--- src/rtl/pit_spi_loader.sv ---
// pit_spi_loader: SPI mode-0 slave that loads timer registers.
// A frame is a command byte followed by a data byte. Command bit7 = W
// (1 = write), bits 1:0 = register address. Write frames produce a
// single-cycle wr_en strobe. Read frames shift out a status snapshot on
// MISO during the command byte.
//
// Parameters:
//   SYNC_STAGES  synchronizer depth on spi_sck/spi_cs_n/spi_mosi (2..4)
// Ports:
//   clk, rst_n   system clock, async active-low reset
//   spi_sck      SPI clock (mode 0, async to clk)
//   spi_cs_n     active-low frame select (async to clk)
//   spi_mosi     serial data in, MSB first
//   spi_miso     serial data out, MSB first
//   status_in    timer status byte returned on the command byte
//   wr_en        one-cycle register write strobe
//   wr_addr      register address (held until the next write)
//   wr_data      register data (held until the next write)
//   frame_err    one-cycle pulse when a frame is aborted
module pit_spi_loader #(
    parameter int unsigned SYNC_STAGES = 2
) (
    input  logic       clk,
    input  logic       rst_n,
    input  logic       spi_sck,
    input  logic       spi_cs_n,
    input  logic       spi_mosi,
    output logic       spi_miso,
    input  logic [7:0] status_in,
    output logic       wr_en,
    output logic [1:0] wr_addr,
    output logic [7:0] wr_data,
    output logic       frame_err
);

    localparam int unsigned SYNC_W = SYNC_STAGES;
    localparam int unsigned CNT_W  = 4;

    typedef enum logic [1:0] {
        IDLE = 2'd0,
        CMD  = 2'd1,
        DATA = 2'd2,
        DONE = 2'd3
    } state_t;

    logic [SYNC_W-1:0] sck_sync;
    logic [SYNC_W-1:0] cs_sync;
    logic [SYNC_W-1:0] mosi_sync;
    logic [SYNC_W-1:0] cs_vld;
    logic              armed;

    state_t            state;
    logic [CNT_W-1:0]  bit_cnt;
    logic [7:0]        shift_sr;
    logic [7:0]        miso_sr;
    logic              cmd_w;
    logic [1:0]        cmd_addr;

    logic              sck_rise_c;
    logic              sck_fall_c;
    logic              cs_fall_c;
    logic              cs_rise_c;
    logic              mosi_bit_c;
    logic [7:0]        shift_next_c;

    // Input synchronizers; cs_n presets high so reset never looks like a frame start.
    always_ff @(posedge clk or negedge rst_n) begin
        if (!rst_n) begin
            sck_sync  <= '0;
            cs_sync   <= '1;
            mosi_sync <= '0;
            cs_vld    <= '0;
        end else begin
            sck_sync  <= {sck_sync[SYNC_W-2:0], spi_sck};
            cs_sync   <= {cs_sync[SYNC_W-2:0], spi_cs_n};
            mosi_sync <= {mosi_sync[SYNC_W-2:0], spi_mosi};
            cs_vld    <= {cs_vld[SYNC_W-2:0], 1'b1};
        end
    end

    // Armed only once a genuine high level of cs_n has propagated through the
    // synchronizer after reset; a frame needs a fresh high-to-low transition.
    always_ff @(posedge clk or negedge rst_n) begin
        if (!rst_n) begin
            armed <= 1'b0;
        end else if (cs_vld[SYNC_W-1] && cs_sync[SYNC_W-1]) begin
            armed <= 1'b1;
        end
    end

    // Edge detects from the last two synchronizer stages.
    assign sck_rise_c   =  sck_sync[SYNC_W-2] & ~sck_sync[SYNC_W-1];
    assign sck_fall_c   = ~sck_sync[SYNC_W-2] &  sck_sync[SYNC_W-1];
    assign cs_fall_c    = ~cs_sync[SYNC_W-2]  &  cs_sync[SYNC_W-1] & armed;
    assign cs_rise_c    =  cs_sync[SYNC_W-2]  & ~cs_sync[SYNC_W-1];
    assign mosi_bit_c   =  mosi_sync[SYNC_W-1];
    assign shift_next_c = {shift_sr[6:0], mosi_bit_c};

    // Frame FSM with registered outputs.
    always_ff @(posedge clk or negedge rst_n) begin
        if (!rst_n) begin
            state     <= IDLE;
            bit_cnt   <= '0;
            shift_sr  <= '0;
            miso_sr   <= '0;
            cmd_w     <= 1'b0;
            cmd_addr  <= '0;
            spi_miso  <= 1'b0;
            wr_en     <= 1'b0;
            wr_addr   <= '0;
            wr_data   <= '0;
            frame_err <= 1'b0;
        end else begin
            wr_en     <= 1'b0;
            frame_err <= 1'b0;
            case (state)
                IDLE: begin
                    spi_miso <= 1'b0;
                    if (cs_fall_c) begin
                        state    <= CMD;
                        bit_cnt  <= '0;
                        shift_sr <= '0;
                        miso_sr  <= status_in;
                        spi_miso <= status_in[7];
                    end
                end
                CMD: begin
                    if (cs_rise_c) begin
                        state     <= IDLE;
                        frame_err <= 1'b1;
                        spi_miso  <= 1'b0;
                    end else if (sck_rise_c) begin
                        shift_sr <= shift_next_c;
                        bit_cnt  <= bit_cnt + CNT_W'(1);
                        if (bit_cnt == CNT_W'(7)) begin
                            cmd_w    <= shift_next_c[7];
                            cmd_addr <= shift_next_c[1:0];
                            state    <= DATA;
                            spi_miso <= 1'b0;
                        end
                    end else if (sck_fall_c) begin
                        miso_sr  <= {miso_sr[6:0], 1'b0};
                        spi_miso <= miso_sr[6];
                    end
                end
                DATA: begin
                    // The last bit wins over a simultaneous cs_n rise.
                    if (sck_rise_c && (bit_cnt == CNT_W'(15))) begin
                        state    <= DONE;
                        shift_sr <= shift_next_c;
                        if (cmd_w) begin
                            wr_en   <= 1'b1;
                            wr_addr <= cmd_addr;
                            wr_data <= shift_next_c;
                        end
                    end else if (cs_rise_c) begin
                        state     <= IDLE;
                        frame_err <= 1'b1;
                    end else if (sck_rise_c) begin
                        shift_sr <= shift_next_c;
                        bit_cnt  <= bit_cnt + CNT_W'(1);
                    end
                end
                DONE: begin
                    // Further sck activity is ignored; counter stays at 15.
                    spi_miso <= 1'b0;
                    if (cs_rise_c) begin
                        state <= IDLE;
                    end
                end
                default: begin
                    state <= IDLE;
                end
            endcase
        end
    end

endmodule

--- config.mk ---
export PLATFORM = asap7
export DESIGN_NAME = pit_spi_loader
export DESIGN_NICKNAME = d
export VERILOG_FILES = /design/src/rtl/pit_spi_loader.sv
export SDC_FILE = /design/constraint.sdc
export NUM_CORES = 1
export LEC_CHECK = 0
export ABC_CLOCK_PERIOD_IN_PS = 480
export BUFFER_PORTS_ARGS = -buffer_cell BUFx4_ASAP7_75t_R
export CORE_AREA = 2.5 2.5 11.2 11.4
export CORNER = BC
export DETAILED_ROUTE_END_ITERATION = 12
export DIE_AREA = 0 0 13.7 13.9
export PLACE_DENSITY = 0.76
export REMOVE_ABC_BUFFERS = 1
export SLEW_MARGIN = 20
export SYNTH_ARGS = -nofsm -noshare
export SYNTH_HDL_FRONTEND = slang
export SYNTH_SLANG_ARGS = --single-unit
--- constraint.sdc ---
# times in ps, capacitances in fF
create_clock -name clk -period 480 [get_ports clk]
set_input_delay 96 -clock clk [delete_from_list [all_inputs] [get_ports clk]]
set_output_delay 96 -clock clk [all_outputs]
set_load 10 [all_outputs]
==> After elaboration in Yosys (flattened, before gate mapping) <==
Index checks and enable logic that the tools add are counted.
{ "op_classes": {"bitwise": 10, "reduce_logical": 13, "n_mux": 34, "n_addsub": 1, "eq_ne": 14} }
{ "op_table": {"columns": ["operator", "count"], "rows": [
  ["8-bit two-way mux", 4],
  ["7-bit two-way mux", 4],
  ["8-bit case mux with 3 select lines", 1],
  ["4-bit two-way mux", 4],
  ["7-bit case mux with 2 select lines", 1],
  ["2-bit two-way mux", 6],
  ["4-bit case mux with 3 select lines", 1],
  ["3-bit AND reduction", 4],
  ["1-bit two-way mux", 10],
  ["2-bit != test (second input constant)", 5],
  ["4-bit != test (second input constant)", 2],
  ["2-bit case mux with 4 select lines", 1],
  ["3-bit != test (second input constant)", 2],
  ["3-bit nonzero test", 2],
  ["1-bit AND", 5],
  ["1-bit inverter", 5],
  ["5-bit AND reduction", 1],
  ["4-bit by 1-bit adder with 4-bit output (second input constant)", 1],
  ["2-bit == test (second input constant)", 2],
  ["4-bit by 3-bit == test with 1-bit output (second input constant)", 1],
  ["4-bit == test (second input constant)", 1],
  ["4-bit AND reduction", 1],
  ["1-bit case mux with 3 select lines", 1],
  ["2-bit by 1-bit == test with 1-bit output (second input constant)", 1],
  ["5 further kinds", 6]
]} }
{ "totals": {"regBits": 46, "output_inout_bits": 13, "elab_cells": 88, "in_bits": 13} }

==> Longest topological paths before layout <==
Gate-level depths: netlist of the first run.
{ "depth": {"ltp_word": 6, "depth_mapped": 8, "depth_no_buf": 5} }

==> Worst setup path before layout of the first run <==
OpenSTA, ideal clock, no wires.
{ "synth_timing": {"path_type": "reg2reg", "startpoint": "register bit_cnt[1]", "endpoint": "register wr_data[0]", "setup_time_ps": 14.8, "stages_incl_launch_ff": 6, "required_time_ps": 465.2, "path_buffers": 1, "t_arrival_ps": 171.2, "period_less_slack_ps": 185.9, "slack_ps": 294.1, "path_cell_list": "DFFASRHQNx1 NOR3x1 AND4x1 AND4x1 BUFx3 OA21x2"} }
{ "synth_between": {"elab_chain_len": 3} }
{ "synth_rtl": {"columns": ["item", "line_no", "rtl"], "rows": [
  ["start, declared", "53", "logic [CNT_W-1:0] bit_cnt;"],
  ["start signal, assigned", "134", "bit_cnt <= bit_cnt + CNT_W'(1);"],
  ["start signal, assigned", "161", "bit_cnt <= bit_cnt + CNT_W'(1);"],
  ["4-bit == test", "148", "if (sck_rise_c && (bit_cnt == CNT_W'(15))) begin"],
  ["1-bit logical AND", "148", null],
  ["3-bit AND reduction (no line)", null, null],
  ["end signal, assigned", "154", "wr_data <= shift_next_c;"],
  ["end, declared", "32", "output logic [7:0] wr_data,"]
]} }
No other way between the ends.
A chain may end at the register's enable or synchronous reset.

==> Final worst setup path of the first run <==
{ "layout_timing": {"startpoint": "register state[0]", "endpoint": "register shift_sr[1]"} }
{ "layout_between": {"elab_chain_len": 3, "elab_cells_between_ends": 7, "cone_classes": "eq/ne: 3; mux: 1; reduce/logical: 3"} }
{ "layout_rtl": {"columns": ["item", "line_no", "rtl"], "rows": [
  ["start, declared", "52", "state_t state;"],
  ["start signal, assigned", "102", "state <= IDLE;"],
  ["start signal, assigned", "120", "state <= CMD;"],
  ["start signal, assigned", "129", "state <= IDLE;"],
  ["2-bit == test, or another cell as far along", "116", "case (state)"],
  ["3-bit nonzero test (no line) or 2-bit != test (tied branches)", null, null],
  ["2-bit AND reduction (no line)", null, null],
  ["end signal, assigned", "133", "shift_sr <= shift_next_c;"],
  ["end signal, assigned", "150", "shift_sr <= shift_next_c;"],
  ["end signal, assigned", "160", "shift_sr <= shift_next_c;"],
  ["end, declared", "54", "logic [7:0] shift_sr;"]
]} }
Several ways; a longest one is shown, not always the timed one.

==> results of run 1 <==
==> metal layers <==
layer,routed length (um),global-route usage [%]
M4,45,1.44
M5,14,0.883
M6,0,0
M7,0,0
M2,222,8.58
M3,277,6.99
==> cell usage in the layout (no fill, tap or decap), drive strengths merged <==
| cell type | n |
|---|---|
| DFFASRHQN | 45 |
| TIEHI | 46 |
| AND3 | 7 |
| NAND2 | 23 |
| AO31 | 1 |
| AO211 | 1 |
| INV | 31 |
| OA211 | 9 |
| AND5 | 1 |
| AND4 | 5 |
| OR4 | 8 |
| NOR2 | 4 |
| BUF | 30 |
| OAI21 | 3 |
| AOI211 | 8 |
| OR2 | 1 |
| NAND3 | 2 |
| AO21 | 7 |
| CKINVDC | 1 |
| OA21 | 21 |
| AOI21 | 9 |
| AO221 | 1 |
| AO32 | 3 |
| NOR3 | 1 |
| OR3 | 3 |
| AND2 | 8 |
==> power by group <==
part           switching (W)   total, W  internal, W  leakage (nW)
Combinational      0.0000905   0.000166    0.0000759          12.6
Sequential         0.0000403   0.000197     0.000157          4.97
Clock              0.0000531  0.0000732    0.0000200         0.458
==> layout make-up <==
cell class	instances	area share [%]
sequential	45	43.3
multi-input combinational	126	34.8
timing repair buffer	25	6.48
tie	46	5.11
tap	64	4.74
inverter	29	3.30
clock inverter	3	1.30
clock buffer	5	0.926
==> synthesized netlist by cell type <==
cell type	n	area (um2)
NAND2x1	23	2.01
NOR2x1	3	0.262
AO21x1	5	0.437
BUFx3	4	0.350
NOR3x1	1	0.160
AO32x1	3	0.350
BUFx6f	4	0.583
AND2x4	1	0.146
OR3x1	3	0.262
AO211x2	1	0.233
NOR2x2	1	0.146
AND5x1	1	0.117
AO221x1	1	0.146
OR4x2	2	0.233
NAND3x1	2	0.321
AND2x2	7	0.612
AND4x1	4	0.408
INVx1	27	1.18
OAI21x1	3	0.350
AND3x1	7	0.612
AO21x2	2	0.204
AO31x2	1	0.233
OR4x1	6	0.612
AOI21x1	9	1.05
OA21x2	21	2.14
INVx2	2	0.117
DFFASRHQNx1	45	17.1
AND4x2	1	0.117
OR2x2	1	0.0875
OA211x2	9	1.05
BUFx4f	1	0.117
AOI211x1	8	1.40
TIEHIx1	1	0.0437
==> kinds of logic after synthesis <==
group	count (synthesis)	share of synthesized area [%]
buffers and inverters	38	7.08
other	1	0.132
AND/OR/NAND/NOR	63	18.4
AO/OA/AOI/OAI	63	22.9
flip-flops	45	51.5
==> path summary, 6_finish.rpt <==
check | from | depth (start not counted) | slack (ps) | end
worst max-delay path | state[0] | 5 | 224 | shift_sr[1]
worst min-delay path | cs_vld[0] | 1 | 30 | cs_vld[1]
worst max register to register | state[0] | 5 | 224 | shift_sr[1]
worst min register to register | cs_vld[0] | 1 | 30 | cs_vld[1]
max in group asynchronous | rst_n | 1 | 378 | cs_sync[1]
min in group asynchronous | rst_n | 1 | 55 | wr_data[2]
==> worst max-delay path, delay by kind of cell (launching register included) <==
family | cells | cell delay [ps]
AOI/OAI and AO/OA | 2 | 61
buffers and inverters | 1 | 24
DFF | 1 | 77
and+or+nand+nor | 2 | 75
==> registers in the layout (all words and copies together) (netlist names), 2 cells and up <==
signal	cells
sck_sync	2
wr_data	8
cmd_addr	2
state	2
mosi_sync	2
cs_sync	2
cs_vld	2
shift_sr	7
bit_cnt	4
wr_addr	2
miso_sr	7
==> metrics by stage <==
stage          hold slack, ps  utilization [%]  setup slack (ps)  power (W)
2_1_floorplan            30.8                -               257   0.000339
3_3_place_gp             31.0             51.6               241   0.000364
3_5_place_dp             31.3             51.6               234   0.000366
4_1_cts                  30.6             52.7               228   0.000438
5_1_grt                  31.9             52.7               215   0.000453
6_report                 29.7             52.7               224   0.000437
==> flow_metrics.tcl, run 1 <==
set metrics [dict create \
    instances_no_fill 343 \
    p_per_area_mw_per_mm2 11100 \
    grt-ovfl-total 0 \
    start_kind "flip-flop" \
    pin_count 26 \
    vias 2106 \
    area_delta_synth_final_pct 18.7 \
    worstPathMaxFanout 20 \
    holdCritPathClass "reg2reg" \
    rows 32 \
    remaining_drc_errors 0 \
    yosys_warnings 1 \
    clock_skew_ps 4.07 \
    die_width_um 13.7 \
    post_cts_resized 0 \
    first_pass_iters 2 \
    nets 291 \
    clock_path_buffers 2 \
    maxSlewViolCount 0 \
    period_minus_slack_ps 256 \
    nFillCells 381 \
    clock-root-buffer "BUFx2" \
    endpoint_kind "flip-flop" \
    dieArea_um2 190 \
    relSlewSlack_pct 58.7 \
    worst_slew_pin_slew_ps 132 \
    ys_seq_elements 45 \
    p_leak_nw 18.0 \
    yosysSeqAreaShare_pct 51.5 \
    fin_crit_sh_pct 53.2 \
    crit_arrival_ps 284 \
    grt_use_total_pct 3.68 \
    io_buffers 25 \
    syn-mean-instance-area_um2 0.158 \
    clock_latency_ps 43 \
    cts-hold-fix-buffers 0 \
    place_inst 335 \
    setup_violations 0 \
    cts_setup_buffers 0 \
    critPathRequiredTime_ps 509 \
    fp.dieH_um 13.9 \
    place_congestion 0.520 \
    cts_made_buffers 5 \
    clk_pin_slew_ps 36 \
    max_stage_delay_ps 77 \
    routedWlPerCell_um 1.63 \
    rsz0062_at_grt "no" \
    grt_pass1_vias 1928 \
    crit_slowest_cell "DFFASRHQNx1" \
    drt-vias-per-instance 6.14 \
    grt_max_degree 46 \
    initial_core_util_pct 44.4 \
    postRouteAntennaNets 0 \
    clock_sinks 45 \
    syn_area_um2 33.2 \
    finish.instance_area_um2 39.4 \
    finalSetupTns_ps 0 \
    synth.distinct_cells 33 \
    drtIter0Drc 79 \
    hold_violations 0 \
    area.sequential_um2 17.1 \
    path_cells "INVx1 > NAND2x1 > OAI21x1 > NOR2x2 > AOI211x1" \
    drive_gt1_share_pct 29.4 \
    drv_cap 0 \
    clock.fmax_mhz 3910 \
    ir_drop_mv 2.64 \
    outcome "complete, no violations" \
    worstSetupPathType "reg2reg" \
    hpwl_um 424 \
    coreArea_um2 74.6 \
    wl_um 560 \
    placed_area_um2 38.5 \
    cts_tree "done" \
    antennaDiodeCount 0 \
    multi_input_area_um2 13.7 \
    cts-htree-levels 2 \
    syn_inst 210 \
    grt_pass1_wl_um 942 \
]
Power figures use the tool's default switching activity.
==> run 2, diff against run 1 <==
--- a/config.mk
+++ b/config.mk
@@ -5,13 +5,14 @@
 export SDC_FILE = /design/constraint.sdc
 export NUM_CORES = 1
 export LEC_CHECK = 0
-export ABC_CLOCK_PERIOD_IN_PS = 480
+export ABC_AREA = 1
+export ABC_CLOCK_PERIOD_IN_PS = 210
 export BUFFER_PORTS_ARGS = -buffer_cell BUFx4_ASAP7_75t_R
-export CORE_AREA = 2.5 2.5 11.2 11.4
+export CORE_AREA = 2.5 2.5 12 12.2
 export CORNER = BC
 export DETAILED_ROUTE_END_ITERATION = 12
-export DIE_AREA = 0 0 13.7 13.9
-export PLACE_DENSITY = 0.76
+export DIE_AREA = 0 0 14.5 14.7
+export PLACE_DENSITY = 0.77
 export REMOVE_ABC_BUFFERS = 1
 export SLEW_MARGIN = 20
 export SYNTH_ARGS = -nofsm -noshare
==> constraint.sdc (replaced) <==
# times in ps, capacitances in fF
create_clock -name clk -period 210 [get_ports clk]
set_input_delay 42 -clock clk [delete_from_list [all_inputs] [get_ports clk]]
set_output_delay 42 -clock clk [all_outputs]
set_load 10 [all_outputs]
==> flow_metrics.tcl, run 2 <==
set metrics [dict create \
    outcome "complete, no violations" \
    synthFlopType "DFFASRHQNx1" \
    clk_pin_slew_ps 32 \
    endpoint_kind "flip-flop" \
    yosysSeqAreaShare_pct 43.2 \
    grt-ovfl-total 0 \
    dieArea_um2 213 \
    wl_m2_um 254 \
    place_congestion 0.564 \
    vias 2571 \
    async_reset_ff_share_pct 100 \
    clock-root-buffer "BUFx2" \
    yosys_warnings 1 \
    largest_reg_flops 8 \
    p_per_area_mw_per_mm2 24600 \
    synth.area.top_cells "DFFASRHQNx1, NAND2x1, AOI21x1" \
    synth_top_area_share_pct 43.2 \
    grt_pass1_vias 2344 \
    yosysTopAreaCell "DFFASRHQNx1" \
    critPathRequiredTime_ps 238 \
    ir_drop_mv 7.30 \
    routed-wl-m3_um 334 \
    max_stage_delay_ps 62 \
    largest_register "wr_data" \
    synth_top_cells_by_count "NAND2x1, DFFASRHQNx1, INVx1" \
    syn-mean-instance-area_um2 0.140 \
    clock_sinks 45 \
    drive_gt1_share_pct 19.3 \
    cts-htree-levels 2 \
    whs_ps 6.63 \
    p_leak_nw 22.3 \
    routedWlPerCell_um 1.49 \
    post_cts_resized 0 \
    wl_um 654 \
    initial_core_util_pct 44.3 \
    drt-vias-per-instance 5.87 \
    biggestRegsByFlops "wr_data (8), miso_sr (7), shift_sr (7)" \
    worst_slew_pin_slew_ps 89.5 \
    yosysMostFrequentCell "NAND2x1" \
    crit_slowest_cell "DFFASRHQNx1" \
    postRouteAntennaNets 0 \
    final_common_cell "NAND2x1" \
    rsz0062_at_grt "no" \
    relSlewSlack_pct 72.0 \
    layout_setup_ws_ps 9.60 \
    grt_pass1_wl_mm 1.13 \
    crit_arrival_ps 229 \
    ys_seq_elements 45 \
    power_w 0.00117 \
    placed_area_um2 46.6 \
    syn_inst 282 \
    worstPathMaxFanout 8 \
    drv_cap 0 \
    cts_made_buffers 5 \
    clock_path_buffers 2 \
    first_pass_iters 2 \
    clock_latency_ps 42 \
    io_buffers 25 \
    pin_count 26 \
    hold_violations 0 \
    syn_area_um2 39.5 \
    grt_max_degree 46 \
    coreArea_um2 89.3 \
    fin_crit_sh_pct 95.4 \
    area_delta_synth_final_pct 20.1 \
    path_cells "INVx1 > NOR2x2 > NOR2x1 > BUFx3 > OAI21x1 > NAND3x1 > NAND2x1" \
    setup_violations 0 \
    drtIter0Drc 67 \
    clock.fmax_mhz 4990 \
    antennaDiodeCount 0 \
    cts_tree "done" \
    utilization_pct 53.2 \
    hpwl_um 509 \
    worstSetupPathType "reg2reg" \
    rows 35 \
    holdCritPathClass "in2async" \
    clock_skew_ps 3.70 \
    remaining_drc_errors 0 \
    die_width_um 14.5 \
    final_cell_mix "NAND2x1, TIEHIx1, DFFASRHQNx1" \
    fp.dieH_um 14.7 \
    maxSlewViolCount 0 \
    start_kind "flip-flop" \
    grt_use_total_pct 3.93 \
    pre_cts_slack_ps 14.4 \
    nets 381 \
    synth.distinct_cells 23 \
    period_minus_slack_ps 200 \
    finish.instance_area_um2 47.5 \
    nFillCells 493 \
    wl_m4_um 54 \
]
## run 2: worst paths after layout
kind,startpoint,endpoint,slack [ps],cells past startpoint
setup / recovery,state[1],bit_cnt[1],10,7
hold / removal,rst_n,wr_data[5],7,1
setup reg to reg,state[1],bit_cnt[1],10,7
hold reg to reg,mosi_sync[0],mosi_sync[1],32,1
max in group asynchronous,rst_n,cs_sync[0],154,1
min in group clk,spi_cs_n,cs_sync[0],12,2
## run 2: final cells by class
cell class	instances	area (um2)	area share, %
timing repair buffer	41	3.91	8.23
tie	46	2.01	4.24
sequential	45	17.1	35.9
clock inverter	1	0.0729	0.154
multi-input combinational	188	19.9	41.9
clock buffer	6	0.598	1.26
inverter	41	1.90	3.99
tap	70	2.04	4.30
## run 2: logic make-up (layout without fill, tap and decap cells)
| family | after synthesis | count (layout) | share of synthesized area [%] |
|---|---|---|---|
| xor gates and xnor gates | 1 | 1 | 0.406 |
| DFF | 45 | 45 | 43.2 |
| AOI/OAI and AO/OA | 73 | 73 | 20.7 |
| buffers and inverters | 48 | 89 | 6.42 |
| other | 1 | 46 | 0.111 |
| and+or+nand+nor | 114 | 114 | 29.2 |
## run 2: where the power goes
group	internal [W]	leakage (nW)	switching [W]	total, W
registers	0.000305	4.83	0.0000624	0.000368
logic	0.000219	17.0	0.000405	0.000624
clock network	0.0000676	0.495	0.000107	0.000175
## run 2: repair_timing
item | CTS | global route
endpoints found under the hold margin | 1 | 2
hold buffers | 1 | 2
setup buffers | 0 | 0
## run 2: stage by stage
stage	TNS (ps)	cells
3_5_place_dp	0	428
6_report	0	438
3_3_place_gp	0	428
4_1_cts	0	436
2_1_floorplan	-730	320
5_1_grt	0	438
## run 2: worst max-delay path, delay by kind of cell (launching register included)
family	cells	cell delay, ps
AOI/OAI and AO/OA	1	25
and+or+nand+nor	4	55
DFF	1	62
buffers and inverters	2	44
## run 2: routing by layer
layer	GRT usage (%)	part of all wire (%)	up-vias
M7	0	0	-
M6	0	0	0
M5	0.820	1.7	0
M4	1.62	8.3	20
M3	7.81	51	102
M2	8.84	39	1436
M1	-	-	1013
==> run 3, diff against run 2 <==
--- a/config.mk
+++ b/config.mk
@@ -7,12 +7,12 @@
 export LEC_CHECK = 0
 export ABC_AREA = 1
 export ABC_CLOCK_PERIOD_IN_PS = 210
-export BUFFER_PORTS_ARGS = -buffer_cell BUFx4_ASAP7_75t_R
 export CORE_AREA = 2.5 2.5 12 12.2
 export CORNER = BC
 export DETAILED_ROUTE_END_ITERATION = 12
 export DIE_AREA = 0 0 14.5 14.7
-export PLACE_DENSITY = 0.77
+export DONT_BUFFER_PORTS = 1
+export PLACE_DENSITY = 0.75
 export REMOVE_ABC_BUFFERS = 1
 export SLEW_MARGIN = 20
 export SYNTH_ARGS = -nofsm -noshare
==> flow_metrics.tcl, run 3 (synthesis gave the netlist of run 2 again) <==
set metrics [dict create \
    final_common_cell "NAND2x1" \
    use_m2_pct 8.71 \
    first_pass_iters 2 \
    drt-vias-per-instance 5.79 \
    crit_slowest_cell "DFFASRHQNx1" \
    power_w 0.00117 \
    drv_cap 0 \
    path_buf_inv 2 \
    postRouteAntennaNets 0 \
    die_width_um 14.5 \
    layout_setup_ws_ps 8.84 \
    clk_pin_slew_ps 34 \
    pin_count 26 \
    finalSetupTns_ps 0 \
    worst_slew_pin_slew_ps 149 \
    endpoint_kind "flip-flop" \
    initial_core_util_pct 44.3 \
    nFillCells 492 \
    nets 361 \
    path_delay_family "flip-flops" \
    crit_arrival_ps 229 \
    vias 2424 \
    clock.fmax_mhz 4970 \
    placed_area_um2 44.1 \
    largest_reg_flops 8 \
    pre_cts_slack_ps 15.7 \
    top_usage_layer "M2" \
    place_inst 403 \
    worstPathMaxFanout 8 \
    dieArea_um2 213 \
    hold_violations 0 \
    grt_use_m4_pct 1.48 \
    drtIter0Drc 61 \
    place_congestion 0.548 \
    rows 35 \
    p_leak_nw 20.4 \
    fin_crit_sh_pct 95.8 \
    cts_made_buffers 5 \
    grt-ovfl-total 0 \
    setup_violations 0 \
    max_stage_delay_ps 62 \
    coreArea_um2 89.3 \
    grt_max_degree 46 \
    antennaDiodeCount 0 \
    post_cts_resized 0 \
    holdCritPathClass "in2reg" \
    final_cell_mix "NAND2x1, TIEHIx1, DFFASRHQNx1" \
    wl_um 649 \
    maxSlewViolCount 0 \
    outcome "complete, no violations" \
    grt_pass1_vias 2378 \
    remaining_drc_errors 0 \
    area_delta_synth_final_pct 15.0 \
    grt_use_total_pct 4.00 \
    path_cells "BUFx3 > NOR2x2 > NOR2x1 > BUFx6f > AO21x1 > OAI21x1" \
    routedWlPerCell_um 1.55 \
    clock_sinks 45 \
    instances_no_fill 419 \
    p_per_area_mw_per_mm2 25700 \
    cts-htree-levels 2 \
    worstSetupPathType "reg2reg" \
    drive_gt1_share_pct 14.9 \
    clock_skew_ps 4.56 \
    clock-root-buffer "BUFx2" \
    clock_latency_ps 42 \
    fp.dieH_um 14.7 \
    biggestRegsByFlops "wr_data (8), miso_sr (7), shift_sr (7)" \
    clock_path_buffers 2 \
    cts_tree "done" \
    largest_register "wr_data" \
    use_m3_pct 7.94 \
    rsz0062_at_grt "no" \
    io_buffers 0 \
    critPathRequiredTime_ps 238 \
    hpwl_um 513 \
    period_minus_slack_ps 201 \
    ir_drop_mv 8.00 \
    relSlewSlack_pct 53.5 \
    start_kind "flip-flop" \
    cts_setup_buffers 0 \
    grt_pass1_wl_mm 1.13 \
    finish.instance_area_um2 45.5 \
]
==> run 3: cell count changes in the layout (fill, tap and decap cells not counted) <==
cell,before,now
BUFx6f,0,1
INVx5,0,1
BUFx3,13,12
INVx3,1,0
BUFx2,8,13
INVx4,2,3
BUFx4,25,0
==> run 3: what timing repair did <==
action                     CTS  global route
hold endpoints to repair    49             0
setup endpoints to repair    0             0
hold buffers                 8             0
==> run 3: final cells by class <==
class / count / area (um2) / area share, %
timing repair buffer: 21 / 1.78 / 3.91
inverter: 41 / 1.90 / 4.17
sequential: 45 / 17.1 / 37.5
tap: 70 / 2.04 / 4.49
tie: 46 / 2.01 / 4.43
clock inverter: 2 / 0.190 / 0.417
clock buffer: 6 / 0.598 / 1.31
multi-input combinational: 188 / 19.9 / 43.7
==> run 3: worst reg2reg max path, delay by kind of cell, from the launching register on <==
family,cells,stage delay [ps]
DFF,1,62
AOI/OAI and AO/OA,2,52
buffers and inverters,2,46
and+or+nand+nor,2,27
==> run 3: path summary, 6_finish.rpt <==
path	depth (start not counted)	from	slack, ps	endpoint
setup / recovery	6	state[0]	9	miso_sr[5]
hold / removal	3	status_in[0]	6	miso_sr[0]
setup reg to reg	6	state[0]	9	miso_sr[5]
hold reg to reg	1	cs_vld[0]	30	cs_vld[1]
max in group asynchronous	1	rst_n	125	cs_sync[1]
min in group asynchronous	1	rst_n	23	wr_data[3]
==> run 3: routing by layer <==
layer  part of all wire, %  vias up  wire length, um
M1                       -      974                -
M2                      39     1341              251
M3                      49       90              319
M4                     7.9       19               51
M5                     4.2        0               27
M6                       0        0                0
M7                       0        -                0
==> run 3: metrics by stage <==
stage / utilization, % / hold slack, ps
2_1_floorplan: - / 16.2
3_3_place_gp: 49.4 / 27.0
3_5_place_dp: 49.4 / 27.3
4_1_cts: 50.9 / 5.00
5_1_grt: 50.9 / 4.33
6_report: 50.9 / 5.55
==> run 3: report_power, final <==
part / switching [W] / leakage, nW / internal, W
Clock: 0.000115 / 0.593 / 0.0000729
Combinational: 0.000402 / 15.0 / 0.000209
Sequential: 0.0000632 / 4.83 / 0.000305
Total: 0.000581 / 20.4 / 0.000588
